--- src/rtl/ccd_line_timing_pkg.sv ---
// Shared constants and state encoding for the linear-CCD line timing generator.
// The column split must stay in step with the downstream ccd2axis stage.
package ccd_line_timing_pkg;

  typedef enum logic [2:0] {
    StIdle,
    StSh,
    StGap,
    StRead,
    StWait
  } ccd_state_e;

  localparam int unsigned PRE_COLS       = 32;
  localparam int unsigned EFFECT_COLS    = 2048;
  localparam int unsigned POST_COLS      = 8;
  localparam int unsigned TOTAL_COLS_DEF = PRE_COLS + EFFECT_COLS + POST_COLS;

  // Shortest line that still fits the shift gate, the gap, a full window and the blanking.
  function automatic int unsigned calc_min_period(input int unsigned sh_width,
                                                  input int unsigned sh_to_valid,
                                                  input int unsigned total_cols,
                                                  input int unsigned min_blank);
    return sh_width + sh_to_valid + total_cols + min_blank;
  endfunction

endpackage

--- src/rtl/ccd_line_timing_if.sv ---
// Readout stream from the line timing generator towards ccd2axis (no backpressure).
interface ccd_line_timing_if #(
  parameter int unsigned DATA_WIDTH = 8
);
  logic                  tvalid;
  logic [DATA_WIDTH-1:0] tdata;

  modport master (output tvalid, output tdata);
  modport slave  (input tvalid, input tdata);
endinterface

--- src/rtl/ccd_line_timing.sv ---
// Linear-CCD line timing generator: shift-gate pulse, then one contiguous readout window
// per line, with a runtime line period clamped to the hardware minimum.
module ccd_line_timing
  import ccd_line_timing_pkg::*;
#(
  parameter int unsigned DATA_WIDTH  = 8,
  parameter int unsigned TOTAL_COLS  = TOTAL_COLS_DEF,
  parameter int unsigned SH_WIDTH    = 16,
  parameter int unsigned SH_TO_VALID = 8,
  parameter int unsigned MIN_BLANK   = 2,
  parameter int unsigned PERIOD_W    = 20
) (
  input  logic                  pixel_clk,
  input  logic                  rst,
  input  logic                  enable,
  input  logic [PERIOD_W-1:0]   line_period,
  input  logic [DATA_WIDTH-1:0] adc_data,
  output logic                  ccd_sh,
  ccd_line_timing_if.master     stream,
  output logic                  line_start,
  output logic [15:0]           line_cnt,
  output logic                  busy,
  output logic                  period_err
);

  localparam logic [PERIOD_W-1:0] MIN_PERIOD =
      PERIOD_W'(calc_min_period(SH_WIDTH, SH_TO_VALID, TOTAL_COLS, MIN_BLANK));
  localparam logic [PERIOD_W-1:0] SH_LAST   = PERIOD_W'(SH_WIDTH - 1);
  localparam logic [PERIOD_W-1:0] GAP_LAST  = PERIOD_W'(SH_WIDTH + SH_TO_VALID - 1);
  localparam logic [PERIOD_W-1:0] READ_LAST =
      PERIOD_W'(SH_WIDTH + SH_TO_VALID + TOTAL_COLS - 1);

  ccd_state_e          state_q, state_d;
  logic [PERIOD_W-1:0] p_q, p_d;
  logic [PERIOD_W-1:0] eff_q, eff_d;
  logic                enable_q;
  logic                sample;
  logic                clamp;
  logic                en_rise;
  logic [15:0]         line_cnt_d;
  logic                period_err_d;

  always_comb begin
    state_d      = state_q;
    p_d          = p_q + 1'b1;
    eff_d        = eff_q;
    sample       = 1'b0;
    clamp        = (line_period < MIN_PERIOD);
    en_rise      = enable & ~enable_q;

    case (state_q)
      StIdle: begin
        p_d = '0;
        if (enable) begin
          state_d = StSh;
          sample  = 1'b1;
        end
      end
      StSh:   if (p_q == SH_LAST)   state_d = StGap;
      StGap:  if (p_q == GAP_LAST)  state_d = StRead;
      StRead: if (p_q == READ_LAST) state_d = StWait;
      StWait: begin
        // eff >= MIN_PERIOD guarantees at least MIN_BLANK cycles here.
        if (p_q == eff_q - 1'b1) begin
          p_d = '0;
          if (enable) begin
            state_d = StSh;
            sample  = 1'b1;
          end else begin
            state_d = StIdle;
          end
        end
      end
      default: begin
        state_d = StIdle;
        p_d     = '0;
      end
    endcase

    if (sample) begin
      eff_d = clamp ? MIN_PERIOD : line_period;
    end

    // Enable rise clears the line statistics before this cycle's sample is applied.
    line_cnt_d   = (en_rise ? 16'd0 : line_cnt) + 16'(sample);
    period_err_d = (en_rise ? 1'b0 : period_err) | (sample & clamp);
  end

  always_ff @(posedge pixel_clk) begin
    if (rst) begin
      state_q       <= StIdle;
      p_q           <= '0;
      eff_q         <= MIN_PERIOD;
      enable_q      <= 1'b0;
      line_cnt      <= '0;
      period_err    <= 1'b0;
      ccd_sh        <= 1'b0;
      line_start    <= 1'b0;
      busy          <= 1'b0;
      stream.tvalid <= 1'b0;
      stream.tdata  <= '0;
    end else begin
      state_q       <= state_d;
      p_q           <= p_d;
      eff_q         <= eff_d;
      enable_q      <= enable;
      line_cnt      <= line_cnt_d;
      period_err    <= period_err_d;
      ccd_sh        <= (state_d == StSh);
      line_start    <= sample;
      busy          <= (state_d != StIdle);
      stream.tvalid <= (state_d == StRead);
      stream.tdata  <= adc_data;
    end
  end

endmodule

--- src/flat_wrapper.sv ---
// flat-port wrapper written by rule: the top's interface ports become plain ports
module ccd_line_timing_flat import ccd_line_timing_pkg::*;
#(
  parameter int unsigned DATA_WIDTH  = 8,
  parameter int unsigned TOTAL_COLS  = TOTAL_COLS_DEF,
  parameter int unsigned SH_WIDTH    = 16,
  parameter int unsigned SH_TO_VALID = 8,
  parameter int unsigned MIN_BLANK   = 2,
  parameter int unsigned PERIOD_W    = 20
)
  (pixel_clk, rst, enable, line_period, adc_data, ccd_sh, line_start, line_cnt, busy, period_err, stream_tvalid, stream_tdata);
  ccd_line_timing_if #(.DATA_WIDTH(DATA_WIDTH)) stream_i ();
  input  logic pixel_clk;
  input  logic rst;
  input  logic enable;
  input  logic [PERIOD_W-1:0] line_period;
  input  logic [DATA_WIDTH-1:0] adc_data;
  output logic ccd_sh;
  output logic line_start;
  output logic [15:0] line_cnt;
  output logic busy;
  output logic period_err;
  output wire logic [$bits(stream_i.tvalid)-1:0] stream_tvalid;
  output wire logic [$bits(stream_i.tdata)-1:0] stream_tdata;
  assign stream_tvalid = stream_i.tvalid;
  assign stream_tdata = stream_i.tdata;
  ccd_line_timing #(.DATA_WIDTH(DATA_WIDTH), .TOTAL_COLS(TOTAL_COLS), .SH_WIDTH(SH_WIDTH), .SH_TO_VALID(SH_TO_VALID), .MIN_BLANK(MIN_BLANK), .PERIOD_W(PERIOD_W)) u_core (.pixel_clk(pixel_clk), .rst(rst), .enable(enable), .line_period(line_period), .adc_data(adc_data), .ccd_sh(ccd_sh), .stream(stream_i), .line_start(line_start), .line_cnt(line_cnt), .busy(busy), .period_err(period_err));
endmodule
--- config.mk ---
export PLATFORM = ihp-sg13g2
export DESIGN_NAME = ccd_line_timing_flat
export DESIGN_NICKNAME = d
export VERILOG_FILES = /design/src/rtl/ccd_line_timing_pkg.sv /design/src/rtl/ccd_line_timing_if.sv /design/src/rtl/ccd_line_timing.sv /design/src/flat_wrapper.sv
export SDC_FILE = /design/constraint.sdc
export NUM_CORES = 1
export LEC_CHECK = 0
export ABC_AREA = 1
export BUFFER_PORTS_ARGS = -buffer_cell sg13g2_buf_2
export CAP_MARGIN = 10
export CORE_MARGIN = 20
export CORE_UTILIZATION = 60
export CTS_BUF_LIST = sg13g2_buf_16
export DETAILED_ROUTE_END_ITERATION = 16
export PLACE_DENSITY = 0.85
export SETUP_SLACK_MARGIN = 0.05
export SYNTH_ARGS = -nofsm -noshare
export SYNTH_HDL_FRONTEND = slang
export SYNTH_SLANG_ARGS = --single-unit
--- constraint.sdc ---
create_clock -name pixel_clk -period 4.9 [get_ports pixel_clk]
set_input_delay 0.49 -clock pixel_clk [delete_from_list [all_inputs] [get_ports pixel_clk]]
set_output_delay 0.49 -clock pixel_clk [all_outputs]
set_load 0.005 [all_outputs]
==> metrics.txt, run 1 <==
status=complete, but fails checks; failing checks=fanout limit; root buffer cell=buf_16; drt pass-1 iters=5; cell taking the most area after synthesis=dfrbpq_1; Final nets=672; crit path DAT=3580 ps; Final Hold Violating Endpoints=0; Max VDD drop=0.00406 V; worst hold path startpoint=u_core.p_q[0]; Comb power frac=0.050; H-tree depth=4; Setup crit end kind=flip-flop; Die H=about 150 um; Synth Register Bits=73; GRT Overall Usage=0.0846; vias=3427; 1st-iter DRT viols=221; cts bufs inserted=17; Worst Hold Class=flip-flop to flip-flop; sequential-to-total area share from yosys stat=0.513; share of cells above drive strength 1=0.136; Port Buf Inserts=59; worst rel slew slack=0.893; Synth area leaders=dfrbpq_1, nand2_1, nor2_1; # IOs=60; first-pass GRT wire length=20700 um; unique cell type count in the Yosys netlist=26; yosys warns=1; DR WL/cell=around 20 um; Metal2 wire length=7550 um; Fin Setup TNS=0 ps; Detail Route Metal4 WL=~430 um; Initial Utilization=0.636; Core Area=11000 um^2; Setup WS pre-CTS=1500 ps; Req. time, crit path=between 4000 and 5000 ps; vias in the first global route=3351; CP startpoint=u_core.eff_q[0]; max-slew violations=0; Leak=around 0.19 uW; commonest non-fill, non-tap cell in the layout=nand2_1; clock network fraction of total power=0.435; largest net degree at the start of global routing=17; Num Clock Sinks=73; setup bufs post-CTS=0; startpoint types=flip-flop; clk buf depth=2; reg-to-reg startpoint=u_core.eff_q[0]; fmax=286 MHz; Metal3 WL=4930 um; DRC=0; maxcap violations=0; DRT antenna net count=0; synthesized area=roughly 7000 um^2; Slew @ Worst Pin=roughly 270 ps; Reg power frac=0.516; Die X=148 um; slack of the critical path=1410 ps; skew final=15.2 ps; # Taps=0; Resized cells post-CTS=0; latest clock arrival within the worst-skew pair=220 ps; most frequent cells in the layout=nand2_1, inv_1, dfrbpq_1, tiehi, nor2_1; post-layout min period=3490 ps; Pwr Density=183 nW/um^2; crit path max fanout=5; RSZ-0062 raised after global routing=no; Routed Wire Length=~13000 um; Post-Syn Instances=~500; die area=between 20000 and 25000 um^2; max-fanout violation count=1; HPWL after detailed placement=9960 um; drt via density=5.30; gpl congestion=0.545; std cell rows=27; Clk pin slew, worst setup/hold paths=20 ps; Psw=about 260 uW; share of the synthesized area in the top cell type=0.513; fin crit share=0.712; synth-to-layout area growth=27.2%; internal power=1360 uW; diode count=0; number of antenna violations at the first check in global routing=0; Mean Syn Cell Area=14.3 um^2; TritonCTS clock tree=built; Sw Ratio=0.161; CP Class=flip-flop to flip-flop; Setup Viol. Count Final=0; hold_buf cts=0; GRT Residual Overflow=0
==> kinds of logic after synthesis <==
logic type / after synthesis / share of synthesized area
flops: 73 / 0.513
simple gates: 269 / 0.323
compound gates: 49 / 0.0648
buf+inv: 79 / 0.0648
other cells: 1 / 0.00104
xor+xnor: 16 / 0.0333
==> power by group through the flow <==
| stage | Sequential (uW) | Combinational, uW | Clock (uW) |
|---|---|---|---|
| 2_1_floorplan | 841 | 51.4 | 0 |
| 3_3_place_gp | 842 | 75.4 | 0 |
| 3_5_place_dp | 843 | 77.8 | 0 |
| 4_1_cts | 837 | 78.9 | 712 |
| 5_1_grt | 838 | 91.5 | 735 |
| 6_report | 837 | 80.6 | 706 |
==> layer usage <==
metal	track usage	up-vias	part of all wire
Metal1	-	1863	-
Metal2	0.235	1463	0.58
Metal3	0.117	101	0.38
Metal4	0.00128	0	0.033
Metal5	0	-	0
==> critical path, stage by stage (launching register included) <==
cell and delay [ps]:
dfrbpq_1 210, nor2_2 110, nand4_1 220, nor3_2 150, nand3_1 190, nor3_2 90
nand3_1 190, nor2_2 120, nand3_1 180, nor2_2 110, nand2_2 80, a21oi_1 80
nand2_1 60, nand2_1 40, nand3_1 130, nand2_2 60, nand4_1 200, nor3_2 170
nand4_1 210, nor3_2 160, nand4_1 200, nor3_2 180, nand2_2 80, nand2_1 40
nor2b_2 90
==> cells in the mapped netlist <==
cell type  instances
a21o_1             1
nand3_1           31
tiehi              1
nand4_1            8
and2_1             4
nor2_2             3
nand3b_1           1
inv_1             67
nor3_1            41
nor2b_2            1
nand2b_1           4
nor4_1             4
dfrbpq_1          73
nor2_1            60
o21ai_1           23
buf_1             12
xor2_1             2
xnor2_1           14
nor3_2             5
a22oi_1            2
or4_1              1
a21oi_1           23
nor2b_1           13
nand2_2            3
and3_1             1
nand2_1           89
==> sequential cells by signal, indices dropped and copies added (netlist names) <==
signal,cells
u_core.busy,1
u_core.ccd_sh,1
u_core.eff_q,20
u_core.enable_q,1
u_core.line_cnt,16
u_core.line_start,1
u_core.p_q,20
u_core.period_err,1
u_core.state_q,3
u_core.stream.tdata,8
u_core.stream.tvalid,1
==> final timing paths <==
kind,slack [ps],cells after the start,end
setup / recovery,1410,24,u_core.line_cnt[15]
hold reg to reg,290,1,u_core.p_q[0]
setup reg to reg,1410,24,u_core.line_cnt[15]
hold / removal,290,1,u_core.p_q[0]
==> area by class of cell <==
class | instances | area (um^2)
Clock buffer | 17 | 771
Tie cell | 73 | 530
Sequential cell | 73 | 3580
Fill cell | 447 | 2100
Timing Repair Buffer | 75 | 651
Clock inverter | 7 | 38.1
Inverter | 67 | 365
Multi-Input combinational cell | 334 | 2940
==> per-stage QoR <==
stage	std cells	utilization	total power, uW	instance area, um^2	hold slack [ps]
finish	646	0.808	1620	8870	288
floorplan	559	-	892	7500	259
global route	646	0.808	1660	8870	302
detailed placement	622	0.735	921	8060	277
global placement	622	0.735	918	8060	280
CTS	646	0.808	1630	8870	284
Power figures use the tool's default switching activity.
==> inputs of run 2 (changes only) <==
--- a/config.mk
+++ b/config.mk
@@ -5,14 +5,14 @@
 export SDC_FILE = /design/constraint.sdc
 export NUM_CORES = 1
 export LEC_CHECK = 0
-export ABC_AREA = 1
+export ABC_AREA = 0
 export BUFFER_PORTS_ARGS = -buffer_cell sg13g2_buf_2
 export CAP_MARGIN = 10
 export CORE_MARGIN = 20
-export CORE_UTILIZATION = 60
+export CORE_UTILIZATION = 53
 export CTS_BUF_LIST = sg13g2_buf_16
 export DETAILED_ROUTE_END_ITERATION = 16
-export PLACE_DENSITY = 0.85
+export PLACE_DENSITY = 0.78
 export SETUP_SLACK_MARGIN = 0.05
 export SYNTH_ARGS = -nofsm -noshare
 export SYNTH_HDL_FRONTEND = slang
==> constraint.sdc (replaced) <==
create_clock -name pixel_clk -period 3 [get_ports pixel_clk]
set_input_delay 0.3 -clock pixel_clk [delete_from_list [all_inputs] [get_ports pixel_clk]]
set_output_delay 0.3 -clock pixel_clk [all_outputs]
set_load 0.005 [all_outputs]
==> metrics.txt, run 2 <==
drt pass-1 iters=4 (-1); CP Class=flip-flop to flip-flop; # Taps=0 (unchanged); R2R Setup Slk=600 ps (-810 ps); Hold Crit Depth=2 (+1); share of the synthesized area in the top cell type=0.448 (-0.0651); status=complete, but fails checks; Post-Syn Instances=498 (+2.3%); Setup WS pre-CTS=667 ps (-830 ps); Port Buf Inserts=59 (unchanged); max-slew violations=0 (unchanged); crit path max fanout=7 (+2); Num Clock Sinks=73 (unchanged); maxcap violations=0 (unchanged); std cell rows=31 (+15%); worst hold path startpoint=adc_data[3]; Mean Syn Cell Area=16.0 um^2 (+12%); vias=3814 (+11%); failing checks=fanout limit; Regs by FF count=u_core.eff_q: 20 flops, u_core.p_q: 20 flops, u_core.line_cnt: 16 flops; R2R depth=10 (-58%); Psw=439 uW (+68%); Clk pin slew, worst setup/hold paths=20 ps (about the same); synthesized area=7990 um^2 (+15%); GRT Overall Usage=0.0809 (-0.00367); CP most frequent cell=nor3_1; Max VDD drop=0.00292 V (-28%); latest clock arrival within the worst-skew pair=220 ps (about the same); slowest cell delay on critical path=390 ps (+170 ps); Fin Setup TNS=0 ps (unchanged); Routed Wire Length=15100 um (+17%); reg-to-reg startpoint=u_core.eff_q[5]; post-layout min period=2400 ps (-1090 ps); H-tree depth=4 (unchanged); DR WL/cell=23.5 um (+18%); hold_buf cts=0 (unchanged); DRC=0 (unchanged); Hold EP=u_core.stream.tdata[3]; slack of the critical path=598 ps (-811 ps); Resized cells post-CTS=0 (unchanged); Die H=163 um (+10%); fin util=0.670 (-0.138); synth-to-layout area growth=20.3%; fmax=416 MHz (+45%); Final Hold Violating Endpoints=0 (unchanged); largest net degree at the start of global routing=17 (unchanged); Reg power frac=0.511 (-0.005); internal power=2230 uW (+64%); diode count=0 (unchanged); root buffer cell=buf_16; most frequent cells in the layout=dfrbpq_1, tiehi, buf_2, a21oi_1, nor3_1; first-pass GRT wire length=24700 um (+20%); share of cells above drive strength 1=0.124 (-0.0120); # IOs=60 (unchanged); Synth area leaders=dfrbpq_1, mux2_1, a21oi_1; GRT Residual Overflow=0 (unchanged); HPWL after detailed placement=11700 um (+17%); Pwr Density=278 nW/um^2 (+52%); skew final=13.2 ps (-2.01 ps); max-fanout violation count=1 (unchanged); CP max stage cell=nand4_1; vias in the first global route=3907 (+17%); 1st-iter DRT viols=226 (+2.3%); number of antenna violations at the first check in global routing=0 (unchanged); Slew @ Worst Pin=348 ps (+79.7 ps); Setup crit end kind=flip-flop; top-count cell post-synth=dfrbpq_1; cts bufs inserted=17 (unchanged); cell breakdown of the critical path=nor3_1 > nand4_1 > nor3_1 > mux2_1 > nor2_1 > a21oi_1 > buf_1 > buf_1 > nor3_1 > mux2_1; Req. time, crit path=3090 ps (-1900 ps); Leak=0.346 uW (+82%); startpoint types=flip-flop; Worst Hold Class=input port to flip-flop; commonest register cell after synthesis=dfrbpq_1; Comb power frac=0.054 (+0.004); Die X=163 um (+10%); r2r endpoint=u_core.line_cnt[7]; clock network fraction of total power=0.434 (about the same); Post-synth top cells=dfrbpq_1, a21oi_1, nor3_1; setup bufs post-CTS=0 (unchanged); cell taking the most area after synthesis=dfrbpq_1; DRT antenna net count=0 (unchanged); yosys warns=1 (unchanged); Core Area=14300 um^2 (+31%); die area=26500 um^2 (+21%); Setup Viol. Count Final=0 (unchanged); crit path DAT=2490 ps (-1090 ps); unique cell type count in the Yosys netlist=33 (+27%); sequential-to-total area share from yosys stat=0.448 (-0.0651); hold slack=246 ps (-42.3 ps); worst rel slew slack=0.861 (-0.0318); drt via density=5.92 (+12%); fin crit share=0.801 (+0.0883); Synth Register Bits=73 (unchanged); TritonCTS clock tree=built; Initial Utilization=0.557 (-0.0786); Sw Ratio=0.164 (+0.00351); Final nets=670 (-0.30%); gpl congestion=0.558 (+2.3%); clk buf depth=2 (unchanged); RSZ-0062 raised after global routing=no
run 2: changes by cell type in the layout (fill, tap and decap cells not counted), moves of 5 or more:
cell	delta
nor2_1	-30
buf_1	+21
nand2_1	-71
xnor2_1	+6
and4_1	+6
inv_1	-49
nor4_1	+16
mux2_1	+23
and2_1	+13
a21oi_1	+21
xor2_1	+11
and3_1	+5
nor2b_1	+9
nand3b_1	+5
run 2: layer usage:
| metal | up-vias | routed length, um | track usage |
|---|---|---|---|
| Metal1 | 2008 | - | - |
| Metal2 | 1696 | 8030 | 0.213 |
| Metal3 | 110 | 6540 | 0.121 |
| Metal5 | - | 0 | 0 |
| Metal4 | 0 | 573 | 0.000694 |
run 2: worst max-delay path by stage:
stage | slack (ps) | depth (start not counted) | endpoint | start
6_report | 600 | 10 | u_core.line_cnt[7] | u_core.eff_q[5]
3_3_place_gp | 810 | 10 | u_core.eff_q[1] | u_core.eff_q[5]
3_5_place_dp | 670 | 10 | u_core.p_q[12] | u_core.eff_q[5]
4_1_cts | 640 | 10 | u_core.line_cnt[7] | u_core.eff_q[5]
2_1_floorplan | 1300 | 10 | u_core.line_cnt[10] | u_core.eff_q[5]
5_1_grt | 440 | 10 | u_core.line_cnt[7] | u_core.eff_q[5]
run 2: kinds of logic after synthesis:
family	count (synthesis)	share of synthesized area
other cells	1	0.000908
xor+xnor	33	0.0600
mux	23	0.0522
simple gates	227	0.272
flops	73	0.448
buf+inv	64	0.0768
compound gates	77	0.0904
run 2: cell type report:
class	instances	area (um^2)
clock buffers	17	771
clock inverters	7	38.1
multi-input cells	360	3790
fillers	726	4730
repair buffers	96	804
flip-flops and latches	73	3580
inverters	18	98.0
tie cells	73	530
run 2: critical path: cells and delay by family (launching register included):
kind	cells	cell delay (ps)
flip-flops	1	210
multiplexers	2	400
AND/OR/NAND/NOR	5	1110
AO/OA/AOI/OAI	1	210
buffers and inverters	2	360
run 2: metrics by stage:
step	instance area, um^2	power (uW)	instances
after floorplan	8510	1470	570
after global placement	8800	1510	620
after detailed placement	8800	1520	620
after CTS	9610	2680	644
after global routing	9610	2740	644
final	9610	2670	644
run 2: power by group through the flow:
stage               logic (uW)  clock network (uW)  registers (uW)
floorplan                  101                   0            1370
global placement           136                   0            1370
detailed placement         141                   0            1370
CTS                        143                1180            1370
global route               162                1210            1370
finish                     145                1160            1370
